File: src/rtl/control_stage_seq_if.sv
`default_nettype none
// +----------------------------------------------------------------------------+
// | control_stage_seq_if : control/status bundle of the stage sequencer        |
// | rev 1.0                                                                    |
// +----------------------------------------------------------------------------+
interface control_stage_seq_if #(
  parameter int CNT_W = 8,
  parameter int N_STG = 10
);
  logic                     start;
  logic                     clr;
  logic                     step_en;
  logic [3:0]               last_stage;
  logic [N_STG*CNT_W-1:0]   cfg_len;

  logic [3:0]               rd_stage;
  logic                     rd_lstep;
  logic [3:0]               wr_stage;
  logic                     wr_valid;
  logic [CNT_W-1:0]         step_cnt;
  logic                     busy;
  logic                     done;

  modport master (
    output start, clr, step_en, last_stage, cfg_len,
    input  rd_stage, rd_lstep, wr_stage, wr_valid, step_cnt, busy, done
  );

  modport slave (
    input  start, clr, step_en, last_stage, cfg_len,
    output rd_stage, rd_lstep, wr_stage, wr_valid, step_cnt, busy, done
  );
endinterface
`default_nettype wire

File: src/rtl/control_stage_seq.sv
`default_nettype none
// +----------------------------------------------------------------------------+
// | control_stage_seq : walks a layer through its stages, counts steps per     |
// | stage and feeds read/write stage indices to the counter-control decoder.   |
// | rev 1.0                                                                    |
// +----------------------------------------------------------------------------+
module control_stage_seq #(
  parameter int CNT_W  = 8,
  parameter int N_STG  = 10,
  parameter int WR_LAT = 2
) (
  input  logic                 clk,
  input  logic                 rst_n,
  control_stage_seq_if.slave   bus
);

  typedef enum logic [1:0] {
    S_IDLE  = 2'd0,
    S_RUN   = 2'd1,
    S_DRAIN = 2'd2,
    S_DONE  = 2'd3
  } state_t;

  localparam logic [3:0] c_last_max  = 4'(N_STG - 1);
  localparam logic [4:0] c_n_stg     = 5'(N_STG);
  localparam logic [3:0] c_drain_max = 4'(WR_LAT - 1);

  state_t           state_q, state_d;
  logic [3:0]       rd_stage_q, rd_stage_d;
  logic [CNT_W-1:0] step_cnt_q, step_cnt_d;
  logic [3:0]       last_q, last_d;
  logic [3:0]       drain_q, drain_d;

  logic [CNT_W-1:0] w_len [16];
  logic             w_run;
  logic             w_lstep;

  // Full 16-entry table so any 4-bit stage index is a legal lookup.
  generate
    for (genvar s = 0; s < 16; s++) begin : g_len
      if (s < N_STG) begin : g_used
        assign w_len[s] = bus.cfg_len[s*CNT_W +: CNT_W];
      end else begin : g_unused
        assign w_len[s] = '0;
      end
    end
  endgenerate

  assign w_run   = (state_q == S_RUN);
  assign w_lstep = w_run && (step_cnt_q == w_len[rd_stage_q]);

  always_comb begin
    state_d    = state_q;
    rd_stage_d = rd_stage_q;
    step_cnt_d = step_cnt_q;
    last_d     = last_q;
    drain_d    = drain_q;

    if (bus.clr) begin
      state_d    = S_IDLE;
      rd_stage_d = '0;
      step_cnt_d = '0;
      last_d     = '0;
      drain_d    = '0;
    end else begin
      case (state_q)
        S_IDLE: begin
          if (bus.start) begin
            state_d    = S_RUN;
            rd_stage_d = '0;
            step_cnt_d = '0;
            drain_d    = '0;
            last_d     = ({1'b0, bus.last_stage} >= c_n_stg) ? c_last_max : bus.last_stage;
          end
        end
        S_RUN: begin
          if (bus.step_en) begin
            if (!w_lstep) begin
              step_cnt_d = step_cnt_q + CNT_W'(1);
            end else if (rd_stage_q != last_q) begin
              rd_stage_d = rd_stage_q + 4'd1;
              step_cnt_d = '0;
            end else begin
              state_d    = S_DRAIN;
              step_cnt_d = '0;
              drain_d    = '0;
            end
          end
        end
        S_DRAIN: begin
          if (drain_q == c_drain_max) begin
            state_d = S_DONE;
          end else begin
            drain_d = drain_q + 4'd1;
          end
        end
        S_DONE: begin
          state_d = S_IDLE;
        end
        default: begin
          state_d = S_IDLE;
        end
      endcase
    end
  end

  always_ff @(posedge clk or negedge rst_n) begin
    if (!rst_n) begin
      state_q    <= S_IDLE;
      rd_stage_q <= '0;
      step_cnt_q <= '0;
      last_q     <= '0;
      drain_q    <= '0;
    end else begin
      state_q    <= state_d;
      rd_stage_q <= rd_stage_d;
      step_cnt_q <= step_cnt_d;
      last_q     <= last_d;
      drain_q    <= drain_d;
    end
  end

  // Stage fields only load behind a live entry, so the tail keeps the last live stage.
  logic       dl_valid_q [WR_LAT];
  logic [3:0] dl_stage_q [WR_LAT];

  generate
    for (genvar i = 0; i < WR_LAT; i++) begin : g_dl
      if (i == 0) begin : g_head
        always_ff @(posedge clk or negedge rst_n) begin
          if (!rst_n) begin
            dl_valid_q[i] <= 1'b0;
            dl_stage_q[i] <= '0;
          end else if (bus.clr) begin
            dl_valid_q[i] <= 1'b0;
            dl_stage_q[i] <= '0;
          end else begin
            dl_valid_q[i] <= w_run;
            if (w_run) begin
              dl_stage_q[i] <= rd_stage_q;
            end
          end
        end
      end else begin : g_tail
        always_ff @(posedge clk or negedge rst_n) begin
          if (!rst_n) begin
            dl_valid_q[i] <= 1'b0;
            dl_stage_q[i] <= '0;
          end else if (bus.clr) begin
            dl_valid_q[i] <= 1'b0;
            dl_stage_q[i] <= '0;
          end else begin
            dl_valid_q[i] <= dl_valid_q[i-1];
            if (dl_valid_q[i-1]) begin
              dl_stage_q[i] <= dl_stage_q[i-1];
            end
          end
        end
      end
    end
  endgenerate

  assign bus.rd_stage = rd_stage_q;
  assign bus.rd_lstep = w_lstep;
  assign bus.step_cnt = step_cnt_q;
  assign bus.wr_valid = dl_valid_q[WR_LAT-1];
  assign bus.wr_stage = dl_stage_q[WR_LAT-1];
  assign bus.busy     = (state_q == S_RUN) || (state_q == S_DRAIN);
  assign bus.done     = (state_q == S_DONE);

endmodule
`default_nettype wire

File: src/flat_wrapper.sv
// flat-port wrapper written by rule: the top's interface ports become plain ports
module control_stage_seq_flat 
#(
  parameter int CNT_W  = 8,
  parameter int N_STG  = 10,
  parameter int WR_LAT = 2
)
  (clk, rst_n, bus_start, bus_clr, bus_step_en, bus_last_stage, bus_cfg_len, bus_rd_stage, bus_rd_lstep, bus_wr_stage, bus_wr_valid, bus_step_cnt, bus_busy, bus_done);
  control_stage_seq_if #(.CNT_W(CNT_W), .N_STG(N_STG)) bus_i ();
  input  logic clk;
  input  logic rst_n;
  input wire logic [$bits(bus_i.start)-1:0] bus_start;
  input wire logic [$bits(bus_i.clr)-1:0] bus_clr;
  input wire logic [$bits(bus_i.step_en)-1:0] bus_step_en;
  input wire logic [$bits(bus_i.last_stage)-1:0] bus_last_stage;
  input wire logic [$bits(bus_i.cfg_len)-1:0] bus_cfg_len;
  output wire logic [$bits(bus_i.rd_stage)-1:0] bus_rd_stage;
  output wire logic [$bits(bus_i.rd_lstep)-1:0] bus_rd_lstep;
  output wire logic [$bits(bus_i.wr_stage)-1:0] bus_wr_stage;
  output wire logic [$bits(bus_i.wr_valid)-1:0] bus_wr_valid;
  output wire logic [$bits(bus_i.step_cnt)-1:0] bus_step_cnt;
  output wire logic [$bits(bus_i.busy)-1:0] bus_busy;
  output wire logic [$bits(bus_i.done)-1:0] bus_done;
  assign bus_i.start = bus_start;
  assign bus_i.clr = bus_clr;
  assign bus_i.step_en = bus_step_en;
  assign bus_i.last_stage = bus_last_stage;
  assign bus_i.cfg_len = bus_cfg_len;
  assign bus_rd_stage = bus_i.rd_stage;
  assign bus_rd_lstep = bus_i.rd_lstep;
  assign bus_wr_stage = bus_i.wr_stage;
  assign bus_wr_valid = bus_i.wr_valid;
  assign bus_step_cnt = bus_i.step_cnt;
  assign bus_busy = bus_i.busy;
  assign bus_done = bus_i.done;
  control_stage_seq #(.CNT_W(CNT_W), .N_STG(N_STG), .WR_LAT(WR_LAT)) u_core (.clk(clk), .rst_n(rst_n), .bus(bus_i));
endmodule
File: config.mk
export PLATFORM = asap7
export DESIGN_NAME = control_stage_seq_flat
export DESIGN_NICKNAME = d
export VERILOG_FILES = /design/src/rtl/control_stage_seq_if.sv /design/src/rtl/control_stage_seq.sv /design/src/flat_wrapper.sv
export SDC_FILE = /design/constraint.sdc
export NUM_CORES = 1
export LEC_CHECK = 0
export ABC_CLOCK_PERIOD_IN_PS = 430
export BUFFER_PORTS_ARGS = -buffer_cell BUFx2_ASAP7_75t_R
export CORE_MARGIN = 2
export CORE_UTILIZATION = 35
export CORNER = BC
export DETAILED_ROUTE_END_ITERATION = 8
export SYNTH_ARGS = -nofsm -noshare
export SYNTH_HDL_FRONTEND = slang
export SYNTH_SLANG_ARGS = --single-unit
File: constraint.sdc
# times in ps, capacitances in fF
create_clock -name clk -period 430 [get_ports clk]
set_input_delay 64.5 -clock clk [delete_from_list [all_inputs] [get_ports clk]]
set_output_delay 64.5 -clock clk [all_outputs]
set_load 2 [all_outputs]
File: asap7_excerpts/config.mk
# From asap7/config.mk (excerpt)
# A value set with ?= is a default, which the design's own settings replace.
export DONT_USE_CELLS          = *x1p*_ASAP7* *xp*_ASAP7*
export DONT_USE_CELLS          += SDF* ICG*
export PLACE_DENSITY ?= 0.60
export MIN_ROUTING_LAYER       ?= M2
export MIN_CLK_ROUTING_LAYER   ?= M4
export MAX_ROUTING_LAYER       ?= M7
File: asap7_excerpts/tech.lef
# From asap7/lef/asap7_tech_1x_201209.lef (excerpt)
LAYER M1
  TYPE ROUTING ;
  DIRECTION VERTICAL ;
  PITCH 0.036 ;
  WIDTH 0.018 ;
END M1
LAYER M2
  TYPE ROUTING ;
  DIRECTION HORIZONTAL ;
  WIDTH 0.018 ;
  PITCH 0.045 0.036 ;
END M2
LAYER M3
  TYPE ROUTING ;
  DIRECTION VERTICAL ;
  PITCH 0.036 ;
  WIDTH 0.018 ;
END M3
LAYER M4
  TYPE ROUTING ;
  DIRECTION HORIZONTAL ;
  PITCH 0.048 ;
  WIDTH 0.024 ;
END M4
LAYER M5
  TYPE ROUTING ;
  DIRECTION VERTICAL ;
  PITCH 0.048 ;
  WIDTH 0.024 ;
END M5
LAYER M6
  TYPE ROUTING ;
  DIRECTION HORIZONTAL ;
  PITCH 0.064 ;
  WIDTH 0.032 ;
END M6
LAYER M7
  TYPE ROUTING ;
  DIRECTION VERTICAL ;
  PITCH 0.064 ;
  WIDTH 0.032 ;
  TYPE ROUTING ;
  DIRECTION VERTICAL ;
END M7
# From asap7/lef/asap7sc7p5t_28_R_1x_220121a.lef (excerpt)
SITE asap7sc7p5t
  CLASS CORE ;
  SIZE 0.054 BY 0.270 ;
END asap7sc7p5t
File: asap7_excerpts/setRC.tcl
# From asap7/setRC.tcl (excerpt)
# Resistance in kohm and capacitance in fF, per um of wire. Final timing uses extracted values instead.
set_layer_rc -layer M2 -resistance 4.62311E-02 -capacitance 1.84542E-01
set_layer_rc -layer M3 -resistance 3.63251E-02 -capacitance 1.53955E-01
set_layer_rc -layer M4 -resistance 2.03083E-02 -capacitance 1.89434E-01
set_layer_rc -layer M5 -resistance 1.93005E-02 -capacitance 1.71593E-01
set_layer_rc -layer M6 -resistance 1.18619E-02 -capacitance 1.76146E-01
set_layer_rc -layer M7 -resistance 1.25311E-02 -capacitance 1.47030E-01
set_wire_rc -signal -resistance 3.23151E-02 -capacitance 1.73323E-01
set_wire_rc -clock -resistance 5.13971E-02 -capacitance 1.44549E-01
File: asap7_excerpts/cells.lib
/* An excerpt, not the whole library; the values are those that the flow read. Cells: for some kinds
   of gate, the type with the most instances after synthesis of the first run. Some cells of the
   worst setup path after layout of the first run are included. Delay tables are given for some arcs
   of that path, cut to the rows and columns near its slews and loads. Of an arc's conditions, only
   those that set its delay on the path are kept. All files have the units and conditions of the
   first. Other cells, attributes and tables are omitted. */
/* asap7/lib/NLDM/asap7sc7p5t_AO_RVT_FF_nldm_211120.lib.gz */
library (asap7sc7p5t_AO_RVT_FF_nldm_211120) {
  delay_model : table_lookup;
  capacitive_load_unit (1,ff);
  leakage_power_unit : "1pW";
  time_unit : "1ps";
  voltage_unit : "1V";
  nom_temperature : 0;
  nom_voltage : 0.77;
  operating_conditions (PVT_0P77V_0C) {
    process : 1;
    temperature : 0;
    voltage : 0.77;
  }
  lu_table_template (delay_template_7x7_x1) {
    variable_1 : input_net_transition;
    variable_2 : total_output_net_capacitance;
  }
  cell (AO21x1_ASAP7_75t_R) {
    area : 0.08748;
    leakage_power () {
      value : 82.0151;
    }
    pin (Y) {
      direction : output;
      function : "(A1 * A2) + (B)";
    }
    pin (A1) {
      direction : input;
      capacitance : 0.620008;
    }
    pin (A2) {
      direction : input;
      capacitance : 0.634173;
    }
    pin (B) {
      direction : input;
      capacitance : 0.634463;
    }
  }
  cell (AO32x1_ASAP7_75t_R) {
    area : 0.11664;
    pin (Y) {
      direction : output;
      function : "(A1 * A2 * A3) + (B1 * B2)";
      timing () {
        related_pin : "A3";
        timing_sense : positive_unate;
        timing_type : combinational;
        when : "(A1 * A2 * B1 * !B2)";
        cell_fall (delay_template_7x7_x1) {
          index_1 ("5, 10, 20");
          index_2 ("0.72, 1.44");
          values ( \
            "21.8081, 24.2785", \
            "22.9858, 25.4616", \
            "25.3954, 27.8719" \
          );
        }
      }
    }
    pin (A1) {
      direction : input;
      capacitance : 0.555933;
    }
    pin (A2) {
      direction : input;
      capacitance : 0.469737;
    }
    pin (A3) {
      direction : input;
      capacitance : 0.517448;
    }
    pin (B1) {
      direction : input;
      capacitance : 0.485909;
    }
    pin (B2) {
      direction : input;
      capacitance : 0.443089;
    }
  }
}
/* asap7/lib/NLDM/asap7sc7p5t_INVBUF_RVT_FF_nldm_220122.lib.gz */
library (asap7sc7p5t_INVBUF_RVT_FF_nldm_211120) {
  lu_table_template (delay_template_7x7_x1) {
    variable_1 : input_net_transition;
    variable_2 : total_output_net_capacitance;
  }
  cell (BUFx3_ASAP7_75t_R) {
    area : 0.08748;
    pin (Y) {
      direction : output;
      function : "A";
      timing () {
        related_pin : "A";
        timing_sense : positive_unate;
        timing_type : combinational;
        cell_fall (delay_template_7x7_x1) {
          index_1 ("40, 80, 160");
          index_2 ("11.52, 23.04");
          values ( \
            "30.9357, 40.0614", \
            "37.8172, 47.0131", \
            "47.4446, 56.6964" \
          );
        }
      }
    }
    pin (A) {
      direction : input;
      capacitance : 0.693513;
    }
  }
  cell (INVx1_ASAP7_75t_R) {
    area : 0.04374;
    leakage_power () {
      value : 32.6162;
    }
    pin (Y) {
      direction : output;
      function : "!A";
    }
    pin (A) {
      direction : input;
      capacitance : 0.683716;
    }
  }
}
/* asap7/lib/NLDM/asap7sc7p5t_SIMPLE_RVT_FF_nldm_211120.lib.gz */
library (asap7sc7p5t_SIMPLE_RVT_FF_nldm_250407) {
  lu_table_template (delay_template_7x7) {
    variable_1 : input_net_transition;
    variable_2 : total_output_net_capacitance;
  }
  cell (AND2x2_ASAP7_75t_R) {
    area : 0.08748;
    cell_leakage_power : 91.3895;
    leakage_power () {
      value : 91.3895;
    }
    pin (Y) {
      direction : output;
      function : "(A * B)";
      timing () {
        related_pin : "A";
        timing_sense : positive_unate;
        timing_type : combinational;
        cell_fall (delay_template_7x7) {
          index_1 ("20, 40");
          index_2 ("1.44, 2.88");
          values ( \
            "19.8157, 22.0731", \
            "25.0816, 27.4386" \
          );
        }
      }
    }
    pin (A) {
      direction : input;
      capacitance : 0.565527;
    }
    pin (B) {
      direction : input;
      capacitance : 0.577011;
    }
  }
  cell (XNOR2x2_ASAP7_75t_R) {
    area : 0.16038;
    pin (Y) {
      direction : output;
      function : "(A * B) + (!A * !B)";
      timing () {
        related_pin : "B";
        timing_sense : non_unate;
        timing_type : combinational;
        cell_rise (delay_template_7x7) {
          index_1 ("10, 20");
          index_2 ("1.44, 2.88, 5.76");
          values ( \
            "21.748, 24.0141, 28.081", \
            "24.3823, 26.647, 30.717" \
          );
        }
      }
    }
    pin (A) {
      direction : input;
      capacitance : 1.08224;
    }
    pin (B) {
      direction : input;
      capacitance : 1.01434;
    }
  }
}
# Word-level counts from Yosys, hierarchy flattened
# Cells that the tools add are included.
[totals] ff_bits=32 in_bits=89 out_inout_bits=20 elab_cells=79
[classes] addsub=3 n_lt_le_gt_ge=2 eq_ne=13 muxes=37 n_bitwise=1 n_reduce_logical=14
[ops] cell="two-way mux 4 bit" n=18
[ops] cell="two-way mux 8 bit" n=6
[ops] cell="binary-select mux 8 bit (select 4 bit)" n=1
[ops] cell="inequality test 3 bit (second input constant)" n=6
[ops] cell="case mux 8 bit (2 select lines)" n=1
[ops] cell="two-way mux 2 bit" n=6
[ops] cell="case mux 4 bit (3 select lines)" n=1
[ops] cell="AND reduction 5 bit" n=2
[ops] cell="adder 4 x 1 -> 4 bit (second input constant)" n=2
[ops] cell="adder 8 x 1 -> 8 bit (second input constant)" n=1
[ops] cell="equality test 8 bit" n=1
[ops] cell="case mux 2 bit (4 select lines)" n=1
[ops] cell="case mux 4 bit (2 select lines)" n=1
[ops] cell="nonzero test 2 bit" n=4
[ops] cell="AND reduction 6 bit" n=1
[ops] cell=">= comparator 5 bit (second input constant)" n=1
[ops] cell="NOT 4 -> 5 bit" n=1
[ops] cell="equality test 2 bit (second input constant)" n=2
[ops] cell="equality test 4 x 1 -> 1 bit (second input constant)" n=1
[ops] cell=">= comparator 4 bit (second input constant)" n=1
[ops] cell="inequality test 4 bit" n=1
[ops] cell="nonzero test 4 bit" n=1
[ops] cell="inequality test 3 x 2 -> 1 bit (second input constant)" n=1
[ops] cell="AND reduction 3 bit" n=1
[ops] cell="other kinds (7)" n=8

# Longest topological paths before layout
# Gate-level depths: netlist of the first run.
[depth] word_depth=10 mapped_depth=11 depth_no_buf=9

# Worst setup path before layout of the first run
# No wires, ideal clock.
[synth_path] kind="reg-to-output" start="register u_core.rd_stage_q[1], in the netlist u_core.bus.rd_stage[1]" end="output bus_rd_lstep" t_arrival_ps=223.2 required_time_ps=365.5 path_slack_ps=142.3 stages_incl_launch_ff=10 path_cell_list="DFFASRHQNx1 BUFx6f BUFx6f AND2x2 AO21x1 OA22x2 AO32x1 XNOR2x2 AND4x2 AND3x1"
[synth_via] elab_chain_cells=6
[synth_rtl] item="start: declaration" line_no="control_stage_seq.sv:29" text="logic [3:0] rd_stage_q, rd_stage_d;"
[synth_rtl] item="start signal: assignment" line_no="control_stage_seq.sv:116" text="rd_stage_q <= rd_stage_d;"
[synth_rtl] item="NOT 4 -> 5 bit (implied by the code)" line_no="control_stage_seq.sv:50" text="assign w_lstep = w_run && (step_cnt_q == w_len[rd_stage_q]);"
[synth_rtl] item="binary-select mux 8 bit (select 4 bit)" line_no="control_stage_seq.sv:50"
[synth_rtl] item="two-way mux 8 bit (implied by the code) (2 in a row)" line_no="control_stage_seq.sv:50"
[synth_rtl] item="equality test 8 bit" line_no="control_stage_seq.sv:50"
[synth_rtl] item="logical AND 1 bit" line_no="control_stage_seq.sv:50"
[synth_rtl] item="end: declaration" line_no="flat_wrapper.sv:18" text="output wire logic [$bits(bus_i.rd_lstep)-1:0] bus_rd_lstep;"
# Every way passes these cells. The select of a mux whose other input is x is not followed.

# Worst setup path in the final report of the first run
# Ends and elaborated chain as after synthesis.

# Use of the excerpt's cells after synthesis of the first run
[synth_cells_by_type] cell="AO21x1" n=51 area_um2=4.461
[synth_cells_by_type] cell="AND2x2" n=47 area_um2=4.112
[synth_cells_by_type] cell="INVx1" n=33 area_um2=1.443
[synth_cells_by_type] cell="XNOR2x2" n=11 area_um2=1.764
[synth_cells_by_type] cell="AO32x1" n=8 area_um2=0.933
[synth_cells_by_type] cell="other types (30)" n=173 area_um2=27.133
[synth_cells_by_type] cell="total" n=323 area_um2=39.847

# Cell delays on the worst setup path of the routed design of the first run
# Loads are pin plus wire capacitance. Wire resistance can move a delay away from a plain table lookup.
[layout_launch] kind="reg-to-output" launch_clk_at_ps=35.9
[layout_path_arcs] cell="DFFASRHQNx1" pins="CLK -> QN" edge_in_out="rise -> fall" wire_delay_in_ps=0.0 input_transition_ps=20.1 load_fF=15.01 arc_delay_ps=83.9
[layout_path_arcs] cell="BUFx3" pins="A -> Y" edge_in_out="fall -> fall" wire_delay_in_ps=1.7 input_transition_ps=88.0 load_fF=16.26 arc_delay_ps=40.3
[layout_path_arcs] cell="AND2x2" pins="A -> Y" edge_in_out="fall -> fall" wire_delay_in_ps=4.4 input_transition_ps=37.2 load_fF=0.77 arc_delay_ps=23.3
[layout_path_arcs] cell="AO21x1" pins="B -> Y" edge_in_out="fall -> fall" wire_delay_in_ps=0.0 input_transition_ps=6.6 load_fF=0.70 arc_delay_ps=15.3
[layout_path_arcs] cell="OA22x2" pins="B2 -> Y" edge_in_out="fall -> fall" wire_delay_in_ps=0.1 input_transition_ps=8.3 load_fF=0.68 arc_delay_ps=18.4
[layout_path_arcs] cell="AO32x1" pins="A3 -> Y" edge_in_out="fall -> fall" wire_delay_in_ps=0.1 input_transition_ps=7.7 load_fF=1.31 arc_delay_ps=24.4
[layout_path_arcs] cell="XNOR2x2" pins="B -> Y" edge_in_out="fall -> rise" wire_delay_in_ps=0.2 input_transition_ps=12.2 load_fF=0.75 arc_delay_ps=21.2
[layout_path_arcs] cell="AND4x2" pins="A -> Y" edge_in_out="rise -> rise" wire_delay_in_ps=0.1 input_transition_ps=7.0 load_fF=5.17 arc_delay_ps=31.6
[layout_path_arcs] cell="AND3x1" pins="B -> Y" edge_in_out="rise -> rise" wire_delay_in_ps=0.6 input_transition_ps=24.1 load_fF=1.39 arc_delay_ps=22.5
[layout_path_arcs] cell="BUFx2" pins="A -> Y" edge_in_out="rise -> rise" wire_delay_in_ps=0.3 input_transition_ps=13.3 load_fF=2.27 arc_delay_ps=16.5
[layout_path_end] t_arrival_ps=340.9 required_time_ps=365.5 path_slack_ps=24.6

==> metrics.txt, run 1 <==
period utilization=0.943; vias in the first global route=3331; num rows=38; I/O pins=109; Peak VDD IR=2370 uV; Reg clk slew, reported paths=22 ps; DR WL M4=112 um; FF-to-FF path depth=10; Slew @ Worst Pin=112 ps; power share of the combinational group=0.503; Setup WS pre-CTS=69.9 ps; H-tree levels=2; status=finished clean; LEAKAGE=27.6 nW; Cell Area, Synth=39.8 um2; Worst-Skew Late Latency=37 ps; worst min-delay path class=in -> reg; area grow syn2layout=25.2%; Vias=3500; setup_tns=0 ps; Post-Layout Cell Count=525; routed len/inst=2.19 um; routability cong.=0.547; Die Area=215 um2; Final Hold Fails=0; Post-CTS Hold Fix Bufs=0; DR vias/cell=6.67; Syn Inst Count=323; final instance area=49.9 um2; Final min period=405 ps; DRT Pass-1 Iters=4; crit-path max FO=23; Worst Setup Slack, final=24.6 ps; WL final=1150 um; commonest cells in the netlist=AO21x1, AND2x2, INVx1, DFFASRHQNx1, NAND2x1; PortBufs=108; PD cells=7560 nW/um2; Setup CP Type=reg -> out; post-synthesis async set-or-reset flop share=1.00; ys flop type=DFFASRHQNx1; # diodes=0; setup bufs post-CTS=0; DR iter-0 viols=109; DR WL M3=527 um; largest cells by area after synthesis=DFFASRHQNx1, AO21x1, AND2x2, XNOR2x2, OA22x2; DRC viols=0; first-pass GRT wire length=1740 um; sequential share of power=0.304; initial core utilization=0.367; Placed Cells incl. Taps=518; total of max-cap violations=0; post_cts resized=0; Slew Viols, Final=0; largest net degree at the start of global routing=38; clk sinks=32; cell internal pwr=234 uW; count of state elements after synthesis=32; RSZ-0062 raised after global routing=false; most numerous cell in the Yosys netlist=AO21x1; DRT M2 WL=399 um; CTS buffer count=5; Mapped Avg Cell Area=0.123 um2; Worst Setup End Kind=output port; root buffer cell=BUFx2; antenna viol nets, final=0; Core ar.=109 um2; Tot GR Track Use=0.0623; switching share of power=0.380; hold path depth=2; switching power=144 uW; setup slack, reg-to-reg=80 ps; Final HPWL DP=928 um; Seq/Total Area, Yosys=0.304; hold_ws=37.7 ps; proportion of layout cells with a drive suffix above 1=0.490; post-synth cell types=35; required time of the critical path=366 ps; clk buf depth=2; CTS tree=done; Layout Skew=3.24 ps; Post-layout nets=538; Die X=14.7 um; gr ovfl total=0; CP arrival=341 ps; slew margin rel.=0.650; Setup crit start kind=register; final setup fails=0; cell taking the most area after synthesis=DFFASRHQNx1; die extent in y=14.7 um; maximum clock rate=2470 MHz; Clock Power Share=0.193; post-synth top area share=0.304; yosys warns=1; Cell Area, Placed=49.2 um2
[critical path: stages, from the launching register on]
cell and delay, ps:
DFFASRHQNx1 84, BUFx3 40, AND2x2 23, AO21x1 15, OA22x2 18, AO32x1 24, XNOR2x2 21, AND4x2 32
AND3x1 22, BUFx2 16
[power groups by stage]
| stage | clock (mW) | sequential, mW | combinational [mW] |
|---|---|---|---|
| after floorplan | 0 | 0.104 | 0.164 |
| after global placement | 0 | 0.117 | 0.189 |
| after detailed placement | 0 | 0.117 | 0.190 |
| after CTS | 0.0738 | 0.115 | 0.190 |
| after global routing | 0.0768 | 0.116 | 0.198 |
| final | 0.0729 | 0.115 | 0.190 |
[flip-flops by register name, indices dropped and copies added, names as in the netlist, 2 cells and up]
| register | flops |
|---|---|
| u_core.state_q | 2 |
| u_core.bus.wr_stage | 4 |
| u_core.dl_stage_q | 4 |
| u_core.drain_q | 4 |
| u_core.last_q | 4 |
| u_core.bus.rd_stage | 4 |
| u_core.bus.step_cnt | 8 |
[cells by family (layout without fill, tap and decap cells)]
family / after synthesis / after routing / share of synthesized area
and+or+nand+nor: 117 / 117 / 0.262
AOI/OAI and AO/OA: 102 / 102 / 0.280
buffers and inverters: 58 / 153 / 0.0995
DFF: 32 / 32 / 0.304
xor gates and xnor gates: 13 / 13 / 0.0531
other: 1 / 32 / 0.00110
[worst paths after layout]
check | start | to
worst max register to register | u_core.bus.rd_stage[1]$_DFFE_PN0P_ | u_core.bus.rd_stage[2]$_DFFE_PN0P_
max in group asynchronous | rst_n | u_core.bus.wr_stage[1]$_DFFE_PN0P_
min in group asynchronous | rst_n | u_core.state_q[0]$_DFFE_PN0P_
worst min-delay path | bus_clr | u_core.bus.wr_valid$_DFF_PN0_
worst max-delay path | u_core.bus.rd_stage[1]$_DFFE_PN0P_ | bus_rd_lstep
worst min register to register | u_core.drain_q[3]$_DFFE_PN0P_ | u_core.drain_q[3]$_DFFE_PN0P_
[cell type report]
cell class,count,area (um2)
clock buffers,7,0.714
fillers,631,58.7
inverters,36,1.69
multi-input cells,232,23.7
flip-flops and latches,32,12.1
well taps,76,2.22
tie cells,32,1.40
repair buffers,110,8.05
[through the flow]
stage / power, mW / util
after global placement: 0.306 / 0.453
after floorplan: 0.268 / -
after detailed placement: 0.307 / 0.453
final: 0.377 / 0.460
after global routing: 0.391 / 0.460
after CTS: 0.379 / 0.460
[cells in the final DEF (no fill, tap or decap), types with 3 or more instances in the layout]
| cell type | Yosys | final |
|---|---|---|
| AND3x1 | 16 | 16 |
| AND2x2 | 47 | 47 |
| AND4x1 | 4 | 4 |
| OA211x2 | 10 | 10 |
| AO32x1 | 8 | 8 |
| AND4x2 | 3 | 3 |
| OA21x2 | 5 | 5 |
| OR2x2 | 6 | 6 |
| NAND2x1 | 19 | 19 |
| OAI21x1 | 4 | 4 |
| OR4x1 | 3 | 3 |
| AO21x1 | 51 | 51 |
| BUFx2 | 14 | 113 |
| XNOR2x2 | 11 | 11 |
| AOI21x1 | 4 | 4 |
| INVx1 | 33 | 33 |
| NOR2x1 | 6 | 6 |
| OR3x1 | 12 | 12 |
| TIEHIx1 | 1 | 32 |
| DFFASRHQNx1 | 32 | 32 |
| OA22x2 | 12 | 12 |
[metal layers]
layer  part of all wire  track usage  vias up
M1                    -            -     1327
M2                 0.35        0.131     1863
M3                 0.46        0.121      222
M4                0.097       0.0221       88
M5                0.096       0.0315        0
M6                    0            0        0
M7                    0            0        -
Power figures use the tool's default switching activity.
==> run 2, diff against run 1 <==
CTS_BUF_LIST = BUFx4_ASAP7_75t_R   (was default)
GPL_TIMING_DRIVEN = 0   (was default)
PLACE_DENSITY_LB_ADDON = 0.3   (was default)
==> run 2 against run 1 <==
Against the previous run:
- maximum frequency up 12%
- register-to-register slack better by 47 ps
- via count up 0.11%
- largest power group unchanged
- final cell count up 3.8%
- largest cell class unchanged
- clock skew down 0.72 ps
- worst hold slack worse by 2.0 ps
- clock power up 2%
- die area unchanged
- non-clock buffer count up 19
- combinational power up 10%
- flip-flop and latch count unchanged
- core utilization up 1.9 points
- highest routed layer unchanged
==> metrics.txt, run 2 (same netlist as run 1, synthesis figures left out) <==
most common cell after layout, fill and taps aside=BUFx2; LEAKAGE=30.5 nW (+10%); status=finished clean; setup_tns=0 ps (unchanged); r2r startpoint=u_core.bus.rd_stage[0]$_DFFE_PN0P_; post_cts resized=0 (unchanged); total of max-cap violations=0 (unchanged); RSZ-0062 raised after global routing=false; DR iter-0 viols=81 (-26%); Core ar.=109 um2 (unchanged); Final Hold Fails=0 (unchanged); Sequential cell area=12.1 um2 (unchanged); I/O pins=109 (unchanged); die extent in y=14.7 um (unchanged); DRT Pass-1 Iters=3 (-1); initial core utilization=0.367 (unchanged); most frequent cells in the layout=BUFx2, AO21x1, AND2x2; Worst Setup Slack, final=68.6 ps (+43.9 ps); crit-path max FO=8 (-65%); DR vias/cell=6.43 (-3.6%); Setup WS pre-CTS=116 ps (+45.9 ps); Post-layout nets=557 (+3.5%); DRC viols=0 (unchanged); Pwr Total=387 uW (+2.5%); switching share of power=0.383 (+0.00257); launch point of the critical path=u_core.bus.rd_stage[0]$_DFFE_PN0P_; clk buf depth=2 (unchanged); gr ovfl total=0 (unchanged); clk sinks=32 (unchanged); CTS tree=done; antenna viol nets, final=0 (unchanged); hold_ws=35.7 ps (-1.99 ps); Post-CTS Hold Fix Bufs=0 (unchanged); WL final=1130 um (-1.6%); slew margin rel.=0.672 (+0.0220); switching power=148 uW (+3.2%); multi-input logic area=23.7 um2 (unchanged); num rows=38 (unchanged); root buffer cell=BUFx4; power share of the combinational group=0.541 (+0.038); final core utilization=0.479 (+0.0189); required time of the critical path=366 ps (about the same); vias in the first global route=3376 (+1.4%); Placed Cells incl. Taps=537 (+3.7%); routability cong.=0.560 (+2.4%); Setup CP Type=reg -> out; PortBufs=107 (-0.93%); PD cells=7450 nW/um2 (-1.6%); routed len/inst=2.08 um (-5.2%); hold_sp=bus_clr; Final min period=361 ps (-43.9 ps); setup bufs post-CTS=0 (unchanged); maximum clock rate=2770 MHz (+12%); DRT M2 WL=389 um (-2.5%); Die X=14.7 um (unchanged); Tot GR Track Use=0.0611 (-0.00122); first-pass GRT wire length=1690 um (-2.8%); Post-Layout Cell Count=545 (+3.8%); area grow syn2layout=30.4%; Clock Power Share=0.193 (about the same); max reg flops=8 (unchanged); Final HPWL DP=935 um (+0.72%); Worst Setup End Kind=output port; DR WL M3=488 um (-7.4%); final setup fails=0 (unchanged); final instance area=52.0 um2 (+4.1%); cell internal pwr=239 uW (+2.1%); worst min-delay path class=in -> reg; Layout Skew=2.52 ps (-0.722 ps); FILL cells=612 (-3.0%); # diodes=0 (unchanged); DR WL M4=102 um (-8.9%); Setup crit start kind=register; Cell Area, Placed=51.2 um2 (+4.1%); Vias=3504 (+0.11%); proportion of layout cells with a drive suffix above 1=0.512 (+0.0217); Slew Viols, Final=0 (unchanged); largest net degree at the start of global routing=33 (-13%); Reg clk slew, reported paths=16 ps (-6 ps); period utilization=0.841 (-0.102); Die Area=215 um2 (unchanged); H-tree levels=2 (unchanged); Slew @ Worst Pin=105 ps (-7.05 ps); CTS buffer count=5 (unchanged); Peak VDD IR=2170 uV (-8.7%); CP arrival=297 ps (-44 ps); Worst-Skew Late Latency=41 ps (+4 ps); sequential share of power=0.267 (-0.037)
==> run 2: layer usage <==
metal / up-vias / part of all wire / track usage
M1: 1366 / - / -
M2: 1823 / 0.34 / 0.123
M3: 210 / 0.43 / 0.113
M4: 105 / 0.090 / 0.0205
M5: 0 / 0.13 / 0.0447
M6: 0 / 0 / 0
M7: - / 0 / 0
==> run 2: final timing paths <==
path,end,slack (ps),cells after the start
worst max-delay path,bus_rd_lstep,69,8
min in group asynchronous,u_core.drain_q[3]$_DFFE_PN0P_,41,1
worst min register to register,u_core.drain_q[3]$_DFFE_PN0P_,41,1
worst max register to register,u_core.bus.rd_stage[2]$_DFFE_PN0P_,127,9
worst min-delay path,u_core.bus.wr_valid$_DFF_PN0_,36,2
max in group asynchronous,u_core.bus.wr_stage[1]$_DFFE_PN0P_,369,1
==> run 2: final cells by class <==
class,count,area share
Clock inverter,2,0.00253
Tap cell,76,0.0426
Sequential cell,32,0.233
Clock buffer,6,0.0118
Multi-Input combinational cell,232,0.456
Timing Repair Buffer,107,0.150
Inverter,36,0.0325
Buffer,22,0.0438
Tie cell,32,0.0269
==> run 2: critical path: stages (launching register included) <==
cell	delay, ps
DFFASRHQNx1	54
INVx1	20
NAND2x1	32
OA222x2	34
AO32x1	20
XNOR2x2	22
AND4x2	34
AND3x1	22
BUFx2	16
==> run 2: power groups by stage <==
stage | registers, mW | logic (mW) | clock network (mW)
3_5_place_dp | 0.105 | 0.209 | 0
6_report | 0.103 | 0.209 | 0.0745
3_3_place_gp | 0.105 | 0.207 | 0
5_1_grt | 0.104 | 0.219 | 0.0795
2_1_floorplan | 0.104 | 0.164 | 0
4_1_cts | 0.103 | 0.210 | 0.0761
==> run 3, diff against run 2 <==
ABC_CLOCK_PERIOD_IN_PS = 345   (was 430)
clock period = 345 ps   (was 430 ps; I/O delays follow)
==> run 3 against run 2 <==
Against the previous run:
- sequential share of layout area decreased by 0.10 points
- combinational power increased by 26%
- core utilization increased by 0.21 points
- global-route usage about the same
- register-to-register slack got worse by 81 ps
- routed wire length increased by 0.53%
- first-iteration DRC count decreased by 12%
==> metrics.txt, run 3 (same netlist as run 1, synthesis figures left out) <==
Pwr Total=485 uW (+25%); initial core utilization=0.367 (unchanged); Post-Layout Cell Count=547 (+0.37%); root buffer cell=BUFx4; routability cong.=0.560 (unchanged); worst min-delay path class=in -> reg; largest net degree at the start of global routing=33 (unchanged); Setup WS pre-CTS=43.5 ps (-72.2 ps); DR vias/cell=6.52 (+1.4%); total of max-cap violations=0 (unchanged); status=finished clean; Worst-Skew Late Latency=41 ps (about the same); Reg clk slew, reported paths=16 ps (about the same); hold_ws=23.1 ps (-12.6 ps); WL final=1140 um (+0.53%); proportion of layout cells with a drive suffix above 1=0.516 (+0.00420); Slew Viols, Final=0 (unchanged); most common cell after layout, fill and taps aside=BUFx2; Slew @ Worst Pin=105 ps (-0.252 ps); Worst Setup End Kind=output port; Final HPWL DP=935 um (unchanged); CP arrival=290 ps (-7 ps); DRC viols=0 (unchanged); clk buf depth=2 (unchanged); vias in the first global route=3379 (+0.089%); most frequent cells in the layout=BUFx2, AO21x1, AND2x2; final instance area=52.2 um2 (+0.45%); Die X=14.7 um (unchanged); final core utilization=0.481 (+0.00215); FF-to-FF path depth=11 (+2); CTS tree=done; area grow syn2layout=31.0%; routed len/inst=2.08 um (+0.16%); Peak VDD IR=2700 uV (+25%); PortBufs=107 (unchanged); Levels on crit path=10 (+2); antenna viol nets, final=0 (unchanged); FILL cells=616 (+0.65%); CTS buffer count=5 (unchanged); period utilization=0.992; Critical R2R Capture=u_core.bus.rd_stage[2]$_DFFE_PN0P_; Layout Skew=2.53 ps (+0.0145 ps); PD cells=9300 nW/um2 (+25%); Post-layout nets=559 (+0.36%); required time of the critical path=293 ps (-72 ps); Endpoint, Worst Hold=u_core.bus.wr_valid$_DFF_PN0_; DR iter-0 viols=71 (-12%); hold path depth=2 (unchanged); maximum clock rate=2920 MHz; Final min period=342 ps; largest stage delay on the critical path=46 ps (-8 ps); I/O pins=109 (unchanged); DRT Pass-1 Iters=3 (unchanged); Cell Area, Placed=51.2 um2 (unchanged); Setup crit start kind=register; CP cell instances=BUFx6f > BUFx6f > AND2x2 > AO21x1 > OA22x2 > AO32x1 > XNOR2x2 > AND4x2 > AND3x1 > BUFx2; LEAKAGE=30.7 nW (+0.87%); setup_tns=0 ps (unchanged); RSZ-0062 raised after global routing=true; final setup fails=0 (unchanged); max reg flops=8 (unchanged); clk sinks=32 (unchanged); Tot GR Track Use=0.0611 (-0.0000642); Core ar.=109 um2 (unchanged); slew margin rel.=0.673 (+0.000788); Worst Setup Slack, final=2.84 ps (-65.7 ps); hold_sp=bus_clr; setup slack, reg-to-reg=46 ps (-81 ps); switching share of power=0.382 (-0.000692); Vias=3565 (+1.7%); Clock Power Share=0.191 (-0.002); switching power=186 uW (+25%); power share of the combinational group=0.544 (+0.003); Post-CTS Hold Fix Bufs=0 (unchanged); sequential share of power=0.265 (-0.002); r2r startpoint=u_core.bus.rd_stage[1]$_DFFE_PN0P_; Setup CP Type=reg -> out; # diodes=0 (unchanged); die extent in y=14.7 um (unchanged); most frequent CP cell=BUFx6f; WP buf/inv=3 (+1); Final Hold Fails=0 (unchanged); first-pass GRT wire length=1690 um (about the same); cell internal pwr=300 uW (+26%); H-tree levels=2 (unchanged); Crit path max-delay family=simple AND/OR/NAND/NOR gates; num rows=38 (unchanged); gr ovfl total=0 (unchanged); crit-path max FO=10 (+2); Die Area=215 um2 (unchanged); crit path max-delay cell type=DFFASRHQNx1; Placed Cells incl. Taps=537 (unchanged)
## run 3: cell count changes in the layout (fill, tap and decap cells not counted), sizes merged
cell	previous run	this run
BUF	135	137
## run 3: layout make-up
| class | instances | area [um2] | area share |
|---|---|---|---|
| clock buffer | 6 | 0.612 | 0.0117 |
| buffer | 22 | 2.27 | 0.0436 |
| tie | 32 | 1.40 | 0.0268 |
| inverter | 36 | 1.69 | 0.0324 |
| tap | 76 | 2.22 | 0.0425 |
| clock inverter | 2 | 0.131 | 0.00251 |
| sequential | 32 | 12.1 | 0.232 |
| timing repair buffer | 109 | 7.98 | 0.153 |
| multi-input combinational | 232 | 23.8 | 0.455 |
## run 3: how the worst max path moves through the flow
stage                                       start                                 end  slack (ps)
6_report       u_core.bus.rd_stage[1]$_DFFE_PN0P_                        bus_rd_lstep           3
5_1_grt        u_core.bus.rd_stage[1]$_DFFE_PN0P_                        bus_rd_lstep          -3
4_1_cts        u_core.bus.rd_stage[1]$_DFFE_PN0P_                        bus_rd_lstep        0.03
3_5_place_dp   u_core.bus.rd_stage[0]$_DFFE_PN0P_                        bus_rd_lstep          43
3_3_place_gp   u_core.bus.rd_stage[0]$_DFFE_PN0P_                        bus_rd_lstep          45
2_1_floorplan  u_core.bus.rd_stage[1]$_DFFE_PN0P_  u_core.bus.rd_stage[2]$_DFFE_PN0P_          61
## run 3: worst register-to-register path, stage by stage (launching register included)
cell         delay, ps
DFFASRHQNx1         46
BUFx6f              21
BUFx6f              19
AND2x2              16
AO21x1              15
OA22x2              18
AO32x1              25
XNOR2x2             22
AND4x2              30
AND4x2              34
AND4x1              24
AO221x2             16
## run 3: power groups by stage
stage	clock network (mW)	logic, mW	registers (mW)
after floorplan	0	0.205	0.130
after global routing	0.0991	0.276	0.130
after CTS	0.0948	0.261	0.129
final	0.0927	0.264	0.129
after detailed placement	0	0.260	0.131
after global placement	0	0.258	0.131
## run 3: per-layer routing
metal,wire length [um],vias up,GRT usage
M1,-,1370,-
M2,388,1868,0.123
M3,493,223,0.113
M4,100,104,0.0205
M5,155,0,0.0447
M6,0,0,0
M7,0,-,0
## run 3: what timing repair did
| action | CTS | global route |
|---|---|---|
| resized for setup | 1 | 0 |
| endpoints found under the setup margin | 1 | 1 |
| pin swaps | 0 | 1 |
| setup buffers | 0 | 2 |
